<file path="src/rtl/mem_access_sequencer_if.sv">
// Handshake bundle between the CPU core and the memory access sequencer.
// Carries the request lines and the sequencer's registered memory-manager outputs.
// No flow control beyond the request/busy/done handshake itself.
//
// master: the core side (drives requests and reg_last, observes status).
// slave : the sequencer (samples requests, drives counter/strobe/status).
interface mem_access_sequencer_if #(
    parameter int CNT_W     = 6,
    parameter int REG_IDX_W = 4
);
    logic                 fetch_req;
    logic                 store_req;
    logic                 load_req;
    logic [REG_IDX_W-1:0] reg_last;
    logic [CNT_W-1:0]     address_counter;
    logic                 write_enable;
    logic [REG_IDX_W-1:0] write_count;
    logic                 busy;
    logic                 opcode_valid;
    logic                 transfer_done;

    modport master (
        output fetch_req, store_req, load_req, reg_last,
        input  address_counter, write_enable, write_count,
        input  busy, opcode_valid, transfer_done
    );

    modport slave (
        input  fetch_req, store_req, load_req, reg_last,
        output address_counter, write_enable, write_count,
        output busy, opcode_valid, transfer_done
    );
endinterface

</file>
<file path="src/rtl/mem_access_sequencer.sv">
// Sequences opcode fetch and bulk register load/store steps for the memory manager.
// Latency: fetch -> opcode_valid 3 edges after accept; load/store -> transfer_done N+3 edges after accept.
// Backpressure: requests are accepted only while idle; requests arriving while busy are dropped.
//
// Ports: clk, rst (async, active-high); bus (slave modport) carries
//   fetch_req/store_req/load_req/reg_last in, and address_counter,
//   write_enable, write_count, busy, opcode_valid, transfer_done out.
//   All outputs are registered.
module mem_access_sequencer #(
    parameter int CNT_W     = 6,
    parameter int REG_IDX_W = 4
) (
    input  logic                  clk,
    input  logic                  rst,
    mem_access_sequencer_if.slave bus
);
    typedef enum logic [1:0] {IDLE, FETCH, LOAD, STORE} state_t;

    state_t               state, state_nxt;
    logic [CNT_W-1:0]     cnt, cnt_nxt;
    logic                 we, we_nxt;
    logic [REG_IDX_W-1:0] wc, wc_nxt;
    logic                 busy_r, busy_nxt;
    logic                 ov, ov_nxt;
    logic                 td, td_nxt;

    // Final counter value of a transfer: N+1, so that the manager's one-cycle
    // registered address/data path has captured/written byte N on that edge.
    logic [CNT_W-1:0]     last_step;
    assign last_step = CNT_W'(wc) + CNT_W'(1);

    always_ff @(posedge clk or posedge rst) begin
        if (rst) begin
            state  <= IDLE;
            cnt    <= '0;
            we     <= 1'b0;
            wc     <= '0;
            busy_r <= 1'b0;
            ov     <= 1'b0;
            td     <= 1'b0;
        end else begin
            state  <= state_nxt;
            cnt    <= cnt_nxt;
            we     <= we_nxt;
            wc     <= wc_nxt;
            busy_r <= busy_nxt;
            ov     <= ov_nxt;
            td     <= td_nxt;
        end
    end

    always_comb begin
        state_nxt = state;
        cnt_nxt   = cnt;
        we_nxt    = 1'b0;
        wc_nxt    = wc;
        busy_nxt  = busy_r;
        ov_nxt    = 1'b0;
        td_nxt    = 1'b0;
        case (state)
            // The done-pulse cycle is already IDLE, so a waiting request is
            // taken on that edge with no dead cycle in between.
            IDLE: begin
                if (bus.store_req) begin
                    state_nxt = STORE;
                    wc_nxt    = bus.reg_last;
                    busy_nxt  = 1'b1;
                    cnt_nxt   = '0;
                end else if (bus.load_req) begin
                    state_nxt = LOAD;
                    wc_nxt    = bus.reg_last;
                    busy_nxt  = 1'b1;
                    cnt_nxt   = '0;
                end else if (bus.fetch_req) begin
                    state_nxt = FETCH;
                    busy_nxt  = 1'b1;
                    cnt_nxt   = '0;
                end
            end
            // Counter bit 0 selects the high (0) then low (1) opcode byte.
            FETCH: begin
                if (cnt == '0) begin
                    cnt_nxt = CNT_W'(1);
                end else begin
                    cnt_nxt   = '0;
                    busy_nxt  = 1'b0;
                    ov_nxt    = 1'b1;
                    state_nxt = IDLE;
                end
            end
            // Store strobes write_enable on counter 1..N+1: the manager's
            // address/data are one cycle behind the counter.
            LOAD, STORE: begin
                if (cnt == last_step) begin
                    cnt_nxt   = '0;
                    busy_nxt  = 1'b0;
                    td_nxt    = 1'b1;
                    state_nxt = IDLE;
                end else begin
                    cnt_nxt = cnt + CNT_W'(1);
                    we_nxt  = (state == STORE);
                end
            end
            default: state_nxt = IDLE;
        endcase
    end

    assign bus.address_counter = cnt;
    assign bus.write_enable    = we;
    assign bus.write_count     = wc;
    assign bus.busy            = busy_r;
    assign bus.opcode_valid    = ov;
    assign bus.transfer_done   = td;
endmodule

</file>
<file path="src/flat_wrapper.sv">
// flat-port wrapper written by rule: the top's interface ports become plain ports
module mem_access_sequencer_flat 
#(
    parameter int CNT_W     = 6,
    parameter int REG_IDX_W = 4
)
  (clk, rst, bus_fetch_req, bus_store_req, bus_load_req, bus_reg_last, bus_address_counter, bus_write_enable, bus_write_count, bus_busy, bus_opcode_valid, bus_transfer_done);
  mem_access_sequencer_if #(.CNT_W(CNT_W), .REG_IDX_W(REG_IDX_W)) bus_i ();
  input  logic clk;
  input  logic rst;
  input wire logic [$bits(bus_i.fetch_req)-1:0] bus_fetch_req;
  input wire logic [$bits(bus_i.store_req)-1:0] bus_store_req;
  input wire logic [$bits(bus_i.load_req)-1:0] bus_load_req;
  input wire logic [$bits(bus_i.reg_last)-1:0] bus_reg_last;
  output wire logic [$bits(bus_i.address_counter)-1:0] bus_address_counter;
  output wire logic [$bits(bus_i.write_enable)-1:0] bus_write_enable;
  output wire logic [$bits(bus_i.write_count)-1:0] bus_write_count;
  output wire logic [$bits(bus_i.busy)-1:0] bus_busy;
  output wire logic [$bits(bus_i.opcode_valid)-1:0] bus_opcode_valid;
  output wire logic [$bits(bus_i.transfer_done)-1:0] bus_transfer_done;
  assign bus_i.fetch_req = bus_fetch_req;
  assign bus_i.store_req = bus_store_req;
  assign bus_i.load_req = bus_load_req;
  assign bus_i.reg_last = bus_reg_last;
  assign bus_address_counter = bus_i.address_counter;
  assign bus_write_enable = bus_i.write_enable;
  assign bus_write_count = bus_i.write_count;
  assign bus_busy = bus_i.busy;
  assign bus_opcode_valid = bus_i.opcode_valid;
  assign bus_transfer_done = bus_i.transfer_done;
  mem_access_sequencer #(.CNT_W(CNT_W), .REG_IDX_W(REG_IDX_W)) u_core (.clk(clk), .rst(rst), .bus(bus_i));
endmodule
</file>
<file path="config.mk">
export PLATFORM = asap7
export DESIGN_NAME = mem_access_sequencer_flat
export DESIGN_NICKNAME = d
export VERILOG_FILES = /design/src/rtl/mem_access_sequencer_if.sv /design/src/rtl/mem_access_sequencer.sv /design/src/flat_wrapper.sv
export SDC_FILE = /design/constraint.sdc
export NUM_CORES = 1
export LEC_CHECK = 0
export ABC_AREA = 0
export BUFFER_PORTS_ARGS = -buffer_cell BUFx4_ASAP7_75t_R
export CAP_MARGIN = 10
export CORE_ASPECT_RATIO = 0.7
export CORE_MARGIN = 1
export CORE_UTILIZATION = 35
export CORNER = WC
export DETAILED_ROUTE_END_ITERATION = 8
export PLACE_DENSITY = 0.6
export SYNTH_ARGS = -nofsm -noshare
export SYNTH_HDL_FRONTEND = slang
export SYNTH_SLANG_ARGS = --single-unit
</file>
<file path="constraint.sdc">
# times in ps, capacitances in fF
create_clock -name clk -period 620 [get_ports clk]
set_input_delay 62 -clock clk [delete_from_list [all_inputs] [get_ports clk]]
set_output_delay 62 -clock clk [all_outputs]
set_load 5 [all_outputs]
</file>
== Word-level counts from Yosys, hierarchy flattened ==
Index checks and enable logic that the tools add are counted.
W data, S select, Z words.

* Muxes and demuxes: 26
* Reductions and logical operators: 6
* Add/sub/neg operators: 2
* Equality and inequality tests: 7

{| class="wikitable"
|+ Operator list
! kind !! count
|-
| $mux W6 || 4
|-
| $pmux W6 S3 || 1
|-
| $mux W1 || 12
|-
| $mux W2 || 5
|-
| $mux W4 || 2
|-
| $add A6 B1 Y6 const B || 1
|-
| $eq A6 B6 Y1 || 1
|-
| $logic_not A6 Y1 || 1
|-
| $pmux W2 S3 || 1
|-
| $add A4 B1 Y5 const B || 1
|-
| $eq A2 B2 Y1 const B || 2
|-
| $ne A4 B4 Y1 const B || 1
|-
| $pmux W1 S3 || 1
|-
| $reduce_and A3 Y1 || 1
|-
| $eq A2 B1 Y1 const B || 1
|-
| $logic_not A2 Y1 || 1
|-
| $ne A2 B1 Y1 const B || 1
|-
| $ne A2 B2 Y1 const B || 1
|-
| $reduce_and A2 Y1 || 1
|-
| $reduce_bool A2 Y1 || 1
|-
| $reduce_or A2 Y1 || 1
|}

* Output and inout bits: 14
* Word-level logic and storage cells: 48
* Bits of input ports: 9
* Flip-flop bits (word level): 16

== Depth between registers and ports, before layout ==
Gate-level depths: netlist (run 1).

* Depth in word-level cells: 4
* Gate-level depth with buffers: 8

== Worst setup path before layout (run 1) ==
OpenSTA, ideal clock, no wires.

* Path kind: register to register
* Start point: reg u_core.state[1]
* End point: reg u_core.cnt[5] (netlist: u_core.bus.address_counter[5])
* Arrival time: 388.5 ps
* Period minus slack after synthesis: 422.7 ps
* Slack: 197.3 ps
* Cell stages (with the launch flop): 8
* Data required time: 585.8 ps
* Library setup time: 34.2 ps
* Cells stage by stage: DFFASRHQNx1 NAND2x1 OR3x1 OR2x2 BUFx3 AND3x1 XNOR2x2 OA21x2

* Cells in the longest elaborated chain, start to end: 3
* Elaborated cells on any way between the ends: 7
* Classes of those cells: 4 x eq/ne; 1 x mux; 2 x reduce/logical

{| class="wikitable"
|+ RTL lines
! what !! RTL line !! source
|-
| from (decl) || mem_access_sequencer.sv:19 || <nowiki>state_t state, state_nxt;</nowiki>
|-
| from (signal assigned) || mem_access_sequencer.sv:42 || <nowiki>state <= state_nxt;</nowiki>
|-
| $eq A2 B2 Y1 || mem_access_sequencer.sv:60 || <nowiki>case (state)</nowiki>
|-
| $reduce_or A2 Y1 || mem_access_sequencer.sv:60 ||
|-
| $pmux W6 S3 || mem_access_sequencer.sv:60 ||
|-
| to (signal assigned) || mem_access_sequencer.sv:43 || <nowiki>cnt <= cnt_nxt;</nowiki>
|-
| to (decl) || mem_access_sequencer.sv:20 || <nowiki>logic [CNT_W-1:0] cnt, cnt_nxt;</nowiki>
|}

Parallel ways exist; a longest one is shown, timed or not.
A chain may end at the register's enable or synchronous reset.

== Worst setup path after layout (run 1) ==
* Start point: reg u_core.cnt[1] (netlist: u_core.bus.address_counter[1])
* End point: reg u_core.cnt[4] (netlist: u_core.bus.address_counter[4])

* Cells in the longest elaborated chain, start to end: 3
* Elaborated cells on any way between the ends: 4
* Classes of those cells: 1 x add/sub; 1 x eq/ne; 2 x mux

{| class="wikitable"
|+ RTL lines
! what !! RTL line !! source
|-
| $add A6 B1 Y6 or $eq A6 B6 Y1 (tied branches) || mem_access_sequencer.sv:100, mem_access_sequencer.sv:94 ||
|-
| $mux W6 * || mem_access_sequencer.sv:94 || <nowiki>if (cnt == last_step) begin</nowiki>
|-
| $pmux W6 S3 * || mem_access_sequencer.sv:60 ||
|}

Every way passes the cells marked *; elsewhere a longest branch is shown, timed or not.

==> impl_metrics.yaml, run 1 <==
logic_synthesis:
  ys_seq_elements: 16
  netlist_instances: 102
  synth-adder-area-share: 0
  yosys.area_share.simple: 0.205
  synth_compound_area_frac: 0.196
  yosys_warnings: 1
  yosys-top-cells-area: "DFFASRHQNx1 43%, INVx1 5.6%, OR3x1 5.0%"
  synth_comb_area_leader: "simple AND/OR/NAND/NOR gates"
  synth_xor_area_frac: 0.0584
  syn-cell-area_um2: 14.0
  synth_area_leader_cell: "DFFASRHQNx1"
  seq_area_frac_synth: 0.434
  ys_types: 26
  yosys.area.top_type_share: 0.434
  avgSynthCellArea_um2: 0.137
placement:
  post_dp_cell_area_um2: 17.4
  place_congestion: 0.483
  dpl.cell_count: 171
  dp_hpwl_um: 201
  io_buffers: 22
cts:
  clockBufferDepth: 2
  cts_hold_buf: 0
  root_buffer: "BUFx2"
  cts_inserted_buffers: 3
  cts_tree: "built"
  htreeDepth: 1
  postCtsSetupBuffers: 0
  cts.sinks: 16
  cts_resized: 0
  clk_latency_ps: 66
  clk_pin_slew_ps: 47
pwr:
  vdd_drop_max_v: 0.00179
  switching_share: 0.429
  combPwrFrac: 0.560
  leakage_nw: 180
  p_int_uw: 85.5
  power_density_mw_per_mm2: 8430
  p_seq_frac: 0.335
  power_frac_clock: 0.105
  p_switching_uw: 64.4
final_layout:
  drive_above_1_share: 0.328
  design_area_um2: 17.8
  antennaDiodeCount: 0
  final_common_cell: "BUFx4"
  final_cell_mix: "22 x BUFx4, 18 x INVx1, 16 x DFFASRHQNx1, 16 x TIEHIx1, 8 x OR3x1"
  fin_util: 0.462
  stdcell_count: 175
  fin_nets: 147
  nFillCells: 207
  area_delta_synth_final_pct: 27.2
floorplan:
  rows: 19
  die-area_um2: 69.6
  io_pins: 23
  coreArea_um2: 38.5
  die_height_um: 7.29
  initial_core_util: 0.363
  die_w_um: 9.55
worst_setup_path:
  reg2reg_depth: 6
  cp-startpoint: "u_core.bus.address_counter[1]"
  reg2reg_setup_slack_ps: 169
  critPathMaxFanout: 8
  r2r_start: "u_core.bus.address_counter[1]"
  end_kind: "flip-flop"
  worstPathArrival_ps: 484
  critPathRequiredTime_ps: 653
  r2r-end: "u_core.bus.address_counter[4]"
  cp-start-kind: "flip-flop"
  crit_type: "reg2reg"
min_path:
  holdCritStartpoint: "bus_store_req"
  hold_path_depth: 3
  whs_endpoint: "u_core.state[0]"
  worstHoldPathType: "in2reg"
route:
  drtIter0Drc: 15
  detail_route.first_pass.iterations: 2
  vias: 993
  avgRoutedWirePerCell_um: 1.45
  viasPerCell: 5.67
  drc_errors: 0
  drt_wl_total_um: 254
  detail-route-antenna-nets: 0
global_routing:
  grt_overflow: 0
  grt_pass1_wl_um: 422
  grt_max_degree: 17
  grt_usage: 0.0482
  grt_pass1_vias: 967
sta:
  setup-tns-final_ps: 0
  min_period_over_period: 0.728
  tightest_slew_ps: 212
  final.min_clock_period_ps: 451
  slew_violations: 0
  rsz0062_at_grt: "no"
  fin_worst_skew_ps: 7.42
  maxSlewHeadroom: 0.336
  setup_viol_count_final: 0
  hold_violations: 0
  max_freq_ghz: 2.22
status:
  status: "complete, no violations"
flow_run:
  maxCapViolations: 0
kinds of logic after synthesis:
| logic type | count (synthesis) |
|---|---|
| and+or+nand+nor | 32 |
| DFF | 16 |
| AOI/OAI and AO/OA | 23 |
| buffers and inverters | 25 |
| xor gates and xnor gates | 5 |
| other | 1 |
cell usage after synthesis (all sizes together):
library cell / instances
NOR2: 7
AND2: 1
OA211: 1
TIEHI: 1
DFFASRHQN: 16
INV: 19
AOI21: 5
OA222: 1
OAI22: 4
AND3: 4
OR4: 1
AND4: 2
OAI21: 2
OR2: 3
AO21: 3
OA21: 6
OR3: 8
XNOR2: 4
BUF: 6
NAND2: 6
XOR2: 1
AOI211: 1
metrics by stage:
stage / hold WS [ps] / setup WS [ps] / power (mW)
floorplan: 67.6 / 197 / 0.120
global placement: 86.1 / 181 / 0.135
detailed placement: 87.3 / 175 / 0.135
CTS: 30.9 / 170 / 0.151
global route: 30.4 / 157 / 0.155
finish: 30.1 / 169 / 0.150
power groups by stage:
| stage | sequential, mW | combinational, mW | clock (mW) |
|---|---|---|---|
| floorplan | 0.0443 | 0.0757 | 0 |
| global placement | 0.0508 | 0.0842 | 0 |
| detailed placement | 0.0509 | 0.0845 | 0 |
| CTS | 0.0502 | 0.0847 | 0.0159 |
| global route | 0.0513 | 0.0876 | 0.0165 |
| finish | 0.0503 | 0.0840 | 0.0157 |
worst max-delay path by stage:
stage                                               end  slack [ps]  cells past startpoint
after CTS                 u_core.bus.address_counter[4]         170                      6
final                     u_core.bus.address_counter[4]         169                      6
after detailed placement                u_core.bus.busy         175                      6
after floorplan           u_core.bus.address_counter[5]         197                      7
after global routing      u_core.bus.address_counter[4]         157                      6
after global placement                  u_core.bus.busy         181                      6
critical path, cell delays in order, from the launching register on:
cell and delay [ps]:
DFFASRHQNx1 145, XOR2x1 62, AND3x1 35, AO21x1 32
OA211x2 61, OR2x2 55, AOI211x1 27
layout make-up:
type / instances / area (um2) / share of cell area
tie: 16 / 0.700 / 0.0393
inverter: 19 / 0.846 / 0.0475
sequential: 16 / 6.07 / 0.341
timing repair buffer: 22 / 2.25 / 0.126
tap: 38 / 1.11 / 0.0623
multi-input combinational: 60 / 6.43 / 0.361
clock buffer: 4 / 0.394 / 0.0221
per-layer routing:
layer  share of wire  vias up  track usage  wire (um)
M1                 -      382            -          -
M2              0.42      547        0.114        107
M3              0.44       46       0.0855        113
M4             0.071       18       0.0216         18
M5             0.055        0       0.0170         14
M6                 0        0            0          0
M7                 0        -            0          0
registers in the layout (all words and copies together) (netlist names):
| name | flops |
|---|---|
| u_core.bus.opcode_valid | 1 |
| u_core.bus.address_counter | 6 |
| u_core.bus.busy | 1 |
| u_core.state | 2 |
| u_core.bus.write_enable | 1 |
| u_core.bus.transfer_done | 1 |
| u_core.bus.write_count | 4 |
Power figures use the tool's default switching activity.
==> run 2, diff against run 1 <==
- ABC_AREA: 0 -> 1
- PLACE_DENSITY: 0.6 -> 0.59
- clock period: 620 -> 470 ps (I/O delays scaled with it)
==> run 2 against run 1 <==
  * Critical path depth grew 2
  * Sequential cell count is the same
  * Count of clock-buffer cells in the layout is the same
  * Sequential share of layout area shrank 3.7 points
  * Register-to-register slack lost 100 ps
  * Fmax grew 11%
  * Final area grew 12%
  * Cell count grew 11%
  * First-iteration DRC count grew 33%
==> impl_metrics.yaml, run 2 <==
sta:
  slew_violations: 0
  final.min_clock_period_ps: 405
  max_freq_ghz: 2.47
  maxSlewHeadroom: 0.307
  min_period_over_period: 0.862
  holdWs_ps: 16.9
  tightest_slew_ps: 222
  setup_viol_count_final: 0
  hold_violations: 0
  fin_worst_skew_ps: 5.10
  setup-tns-final_ps: 0
  rsz0062_at_grt: "no"
worst_setup_path:
  cp-startpoint: "u_core.bus.write_count[2]"
  crit_type: "reg2reg"
  end_kind: "flip-flop"
  critPathMaxFanout: 6
  cp_top_family: "flip-flops"
  r2r_start: "u_core.bus.write_count[2]"
  r2r-end: "u_core.bus.address_counter[1]"
  path_depth: 8
  crit_buf_inv: 1
  critPathRequiredTime_ps: 506
  reg2reg_depth: 8
  path_cells: "INVx2 > AOI21x1 > OAI21x1 > NAND2x2 > NOR2x2 > NAND2x2 > NAND2x2 > AOI21x1"
  reg2reg_setup_slack_ps: 65
  crit_path_end: "u_core.bus.address_counter[1]"
  slowest_stage: "DFFASRHQNx1"
  worstPathArrival_ps: 441
  slowest_delay_ps: 139
  cpMostUsedCell: "NAND2x2"
  cp-start-kind: "flip-flop"
final_layout:
  area_delta_synth_final_pct: 23.9
  multi_input_area_um2: 7.92
  final_cell_mix: "22 x BUFx4, 16 x INVx1, 16 x DFFASRHQNx1, 16 x TIEHIx1, 13 x NAND2x1"
  largest_reg_flops: 6
  drive_above_1_share: 0.361
  final_common_cell: "BUFx4"
  fin_nets: 165
  antennaDiodeCount: 0
  stdcell_count: 195
  nFillCells: 229
  ff_latch_area_um2: 6.07
cts:
  postCtsSetupBuffers: 0
  clk_latency_ps: 65
  cts_hold_buf: 0
  root_buffer: "BUFx2"
  cts_tree: "built"
  cts_resized: 0
  cts.sinks: 16
  cts_inserted_buffers: 3
  clk_pin_slew_ps: 44
  clockBufferDepth: 2
  htreeDepth: 1
logic_synthesis:
  yosys.area.top_type_share: 0.377
  yosys-top-cells-area: "DFFASRHQNx1 38%, OAI21x1 7.3%, NAND2x1 7.1%"
  ys_seq_elements: 16
  yosys_warnings: 1
  ys.flop_type: "DFFASRHQNx1"
  avgSynthCellArea_um2: 0.137
  synthArstFlopShare: 1.00
  synth_area_leader_cell: "DFFASRHQNx1"
  post_synth_most_frequent_cells: "16 x DFFASRHQNx1, 16 x INVx1, 13 x NAND2x1"
  netlist_instances: 117
  seq_area_frac_synth: 0.377
  ys_types: 27
  syn-cell-area_um2: 16.1
global_routing:
  grt_usage: 0.0483
  grt_overflow: 0
  grt_max_degree: 17
  grt_pass1_wl_um: 463
  grt_pass1_vias: 992
floorplan:
  rows: 20
  die_w_um: 10.1
  die-area_um2: 77.5
  die_height_um: 7.67
  initial_core_util: 0.370
  coreArea_um2: 43.4
  io_pins: 23
route:
  detail-route-antenna-nets: 0
  drt_wl_total_um: 278
  drtIter0Drc: 20
  vias: 1023
  avgRoutedWirePerCell_um: 1.43
  drc_errors: 0
  detail_route.first_pass.iterations: 2
  viasPerCell: 5.25
placement:
  place_congestion: 0.497
  io_buffers: 22
  dpl.cell_count: 191
  dp_hpwl_um: 235
pwr:
  power_density_mw_per_mm2: 11800
  leakage_nw: 204
  vdd_drop_max_v: 0.00289
flow_run:
  maxCapViolations: 0
status:
  status: "complete, no violations"
min_path:
  worstHoldPathType: "in2reg"
## run 2: cell types whose count changed in the layout (fill, tap and decap cells not counted), moves of 5 or more
cell / previous run / this run
NAND2x1: 6 / 13
XOR2x2: 0 / 5
INVx2: 1 / 6
OAI21x1: 2 / 10
OR3x1: 8 / 2
## run 2: logic make-up (layout without fill, tap and decap cells)
family	Yosys count	count (layout)	share of synthesized area
other	1	16	0.00272
XOR/XNOR	5	5	0.0499
flip-flops	16	16	0.377
AND/OR/NAND/NOR	39	39	0.259
buffers and inverters	30	53	0.128
AO/OA/AOI/OAI	26	26	0.183
## run 2: how the worst min path moves through the flow
| stage | start | to | depth (start not counted) |
|---|---|---|---|
| detailed placement | u_core.bus.busy | u_core.bus.busy | 1 |
| finish | bus_store_req | u_core.state[0] | 3 |
| CTS | bus_store_req | u_core.state[0] | 3 |
| global placement | u_core.bus.busy | u_core.bus.busy | 1 |
| floorplan | bus_store_req | u_core.state[0] | 2 |
| global route | bus_reg_last[2] | u_core.bus.write_count[2] | 2 |
## run 2: area by class of cell
type / count / share of cell area
Clock buffer: 4 / 0.0198
Inverter: 23 / 0.0578
Multi-Input combinational cell: 70 / 0.397
Sequential cell: 16 / 0.304
Tap cell: 40 / 0.0585
Tie cell: 16 / 0.0351
Timing Repair Buffer: 26 / 0.127
## run 2: layer usage
metal / up-vias / routed length [um] / GRT usage
M2: 554 / 123 / 0.122
M5: 0 / 8 / 0.0107
M4: 14 / 22 / 0.0235
M1: 417 / - / -
M3: 38 / 123 / 0.0823
M6: 0 / 0 / 0
M7: - / 0 / 0
## run 2: metrics by stage
stage | power, mW | area [um2] | util | setup slack [ps]
floorplan | 0.196 | 16.7 | - | 75.5
CTS | 0.236 | 19.9 | 0.459 | 62.3
global placement | 0.215 | 19.5 | 0.450 | 71.7
detailed placement | 0.216 | 19.5 | 0.450 | 68.5
finish | 0.234 | 19.9 | 0.459 | 65.0
global route | 0.245 | 19.9 | 0.459 | 42.9
## run 2: power breakdown
part | leakage, nW | switching (mW) | internal [mW] | total (mW)
logic | 162 | 0.0857 | 0.0641 | 0.150
clock network | 6.13 | 0.00985 | 0.0107 | 0.0206
registers | 36.2 | 0.0172 | 0.0465 | 0.0637
total | 204 | 0.113 | 0.121 | 0.234
## run 2: worst reg2reg max path, stage delays in order, from the launching register on
cell and delay, ps:
DFFASRHQNx1 139, INVx2 43, AOI21x1 35, OAI21x1 26, NAND2x2 26, NOR2x2 19
NAND2x2 28, NAND2x2 36, AOI21x1 24
==> run 3, diff against run 2 <==
--- a/config.mk
+++ b/config.mk
@@ -12,6 +12,6 @@
 export CORE_MARGIN = 1
-export CORE_UTILIZATION = 35
+export CORE_UTILIZATION = 55
 export CORNER = WC
 export DETAILED_ROUTE_END_ITERATION = 8
-export PLACE_DENSITY = 0.59
+export PLACE_DENSITY = 0.83
 export SYNTH_ARGS = -nofsm -noshare
==> constraint.sdc (replaced) <==
# times in ps, capacitances in fF
create_clock -name clk -period 470 [get_ports clk]
set_input_delay 70.5 -clock clk [delete_from_list [all_inputs] [get_ports clk]]
set_output_delay 70.5 -clock clk [all_outputs]
set_load 5 [all_outputs]
==> run 3 against run 2 <==
  * First-iteration DRC count fell by 70%
  * Fmax shrank 5.3%
  * Critical path depth unchanged
  * Sequential power rose by 4.6%
  * Critical endpoint is now u_core.bus.address_counter[3]
  * Highest routed layer unchanged
==> impl_metrics.yaml, run 3 (synthesis results as in run 2) <==
final_layout:
  drive_above_1_share: 0.349
  final_cell_mix: "22 x BUFx4, 16 x INVx1, 16 x DFFASRHQNx1, 16 x TIEHIx1, 13 x NAND2x1"
  stdcell_count: 184
  area_delta_synth_final_pct: 21.1
  final_common_cell: "BUFx4"
  largest_reg_flops: 6
  nFillCells: 151
  antennaDiodeCount: 0
  fin_nets: 162
cts:
  cts.sinks: 16
  cts_tree: "built"
  clk_pin_slew_ps: 47
  htreeDepth: 1
  cts_resized: 0
  clockBufferDepth: 2
  cts_hold_buf: 0
  cts_inserted_buffers: 3
  root_buffer: "BUFx2"
  postCtsSetupBuffers: 0
  clk_latency_ps: 66
route:
  detail-route-antenna-nets: 0
  drc_errors: 0
  viasPerCell: 5.82
  drtIter0Drc: 6
  detail_route.first_pass.iterations: 2
  vias: 1071
  drt_wl_total_um: 274
  avgRoutedWirePerCell_um: 1.49
placement:
  io_buffers: 22
  dpl.cell_count: 180
  place_congestion: 0.511
  dp_hpwl_um: 222
pwr:
  p_seq_frac: 0.287
  switching_share: 0.486
  power_density_mw_per_mm2: 11900
  vdd_drop_max_v: 0.00260
  combPwrFrac: 0.622
  p_switching_uw: 113
  leakage_nw: 200
  power.total_uw: 233
  p_int_uw: 119
  power_frac_clock: 0.091
worst_setup_path:
  worstPathArrival_ps: 466
  crit_path_end: "u_core.bus.address_counter[3]"
  cp-start-kind: "flip-flop"
  critPathRequiredTime_ps: 508
  cp-startpoint: "u_core.bus.write_count[0]"
  critPathMaxFanout: 6
  r2r-end: "u_core.bus.address_counter[3]"
  reg2reg_setup_slack_ps: 42
  r2r_start: "u_core.bus.write_count[0]"
  end_kind: "flip-flop"
  crit_type: "reg2reg"
  reg2reg_depth: 8
sta:
  maxSlewHeadroom: 0.329
  max_freq_ghz: 2.34
  final.min_clock_period_ps: 428
  hold_violations: 0
  setup_viol_count_final: 0
  fin_worst_skew_ps: 5.49
  tightest_slew_ps: 215
  min_period_over_period: 0.910
  rsz0062_at_grt: "no"
  slew_violations: 0
  setup-tns-final_ps: 0
global_routing:
  grtUsagem2: 0.146
  use_m3: 0.128
  busiest_layer: "M2"
  grt_pass1_vias: 1032
  grt_overflow: 0
  m4_usage: 0.0350
  grt_max_degree: 17
  grt_pass1_wl_um: 459
  grt_usage: 0.0680
status:
  status: "complete, no violations"
floorplan:
  coreArea_um2: 27.8
  initial_core_util: 0.579
  rows: 16
  io_pins: 23
  die_height_um: 6.52
  die_w_um: 8.46
  die-area_um2: 55.2
min_path:
  worstHoldPathType: "in2reg"
  hold_path_depth: 3
flow_run:
  maxCapViolations: 0
## run 3: worst min path at each step
stage | from | to | slack, ps
6_report | bus_store_req | u_core.state[0] | 39
5_1_grt | bus_store_req | u_core.state[0] | 34
4_1_cts | bus_store_req | u_core.state[0] | 38
3_5_place_dp | u_core.bus.busy | u_core.bus.busy | 82
3_3_place_gp | u_core.bus.busy | u_core.bus.busy | 81
2_1_floorplan | bus_store_req | u_core.state[0] | 77
## run 3: power groups by stage
stage,registers (mW),logic (mW),clock network (mW)
after global routing,0.0677,0.151,0.0224
final,0.0666,0.145,0.0212
after global placement,0.0670,0.143,0
after CTS,0.0666,0.145,0.0213
after detailed placement,0.0675,0.145,0
after floorplan,0.0566,0.139,0
## run 3: routing by layer
metal	wire, um	up-vias	part of all wire
M1	-	411	-
M2	105	587	0.38
M3	130	56	0.47
M4	23	17	0.084
M5	16	0	0.058
M6	0	0	0
M7	0	-	0
## run 3: per-stage QoR
stage | util | hold slack [ps] | setup WS [ps] | cell area [um2]
5_1_grt | 0.702 | 34.2 | 20.6 | 19.5
3_3_place_gp | 0.688 | 81.4 | 57.5 | 19.1
3_5_place_dp | 0.688 | 81.9 | 48.4 | 19.1
6_report | 0.702 | 38.6 | 42.3 | 19.5
2_1_floorplan | - | 77.5 | 75.5 | 16.7
4_1_cts | 0.702 | 37.7 | 40.9 | 19.5
## run 3: critical path, cell delays in order, from the launching register on
cell	delay (ps)
DFFASRHQNx1	139
NOR2x2	60
AOI21x1	38
OAI21x1	26
NAND2x2	26
NOR2x2	20
NAND2x2	28
NAND2x2	36
AOI21x1	25
## run 3: layout make-up
class | instances | area (um2) | area share
Multi-Input combinational cell | 70 | 7.92 | 0.406
Sequential cell | 16 | 6.07 | 0.311
Timing Repair Buffer | 23 | 2.32 | 0.119
Inverter | 23 | 1.15 | 0.0591
Tap cell | 32 | 0.933 | 0.0479
Tie cell | 16 | 0.700 | 0.0359
Clock buffer | 4 | 0.394 | 0.0202
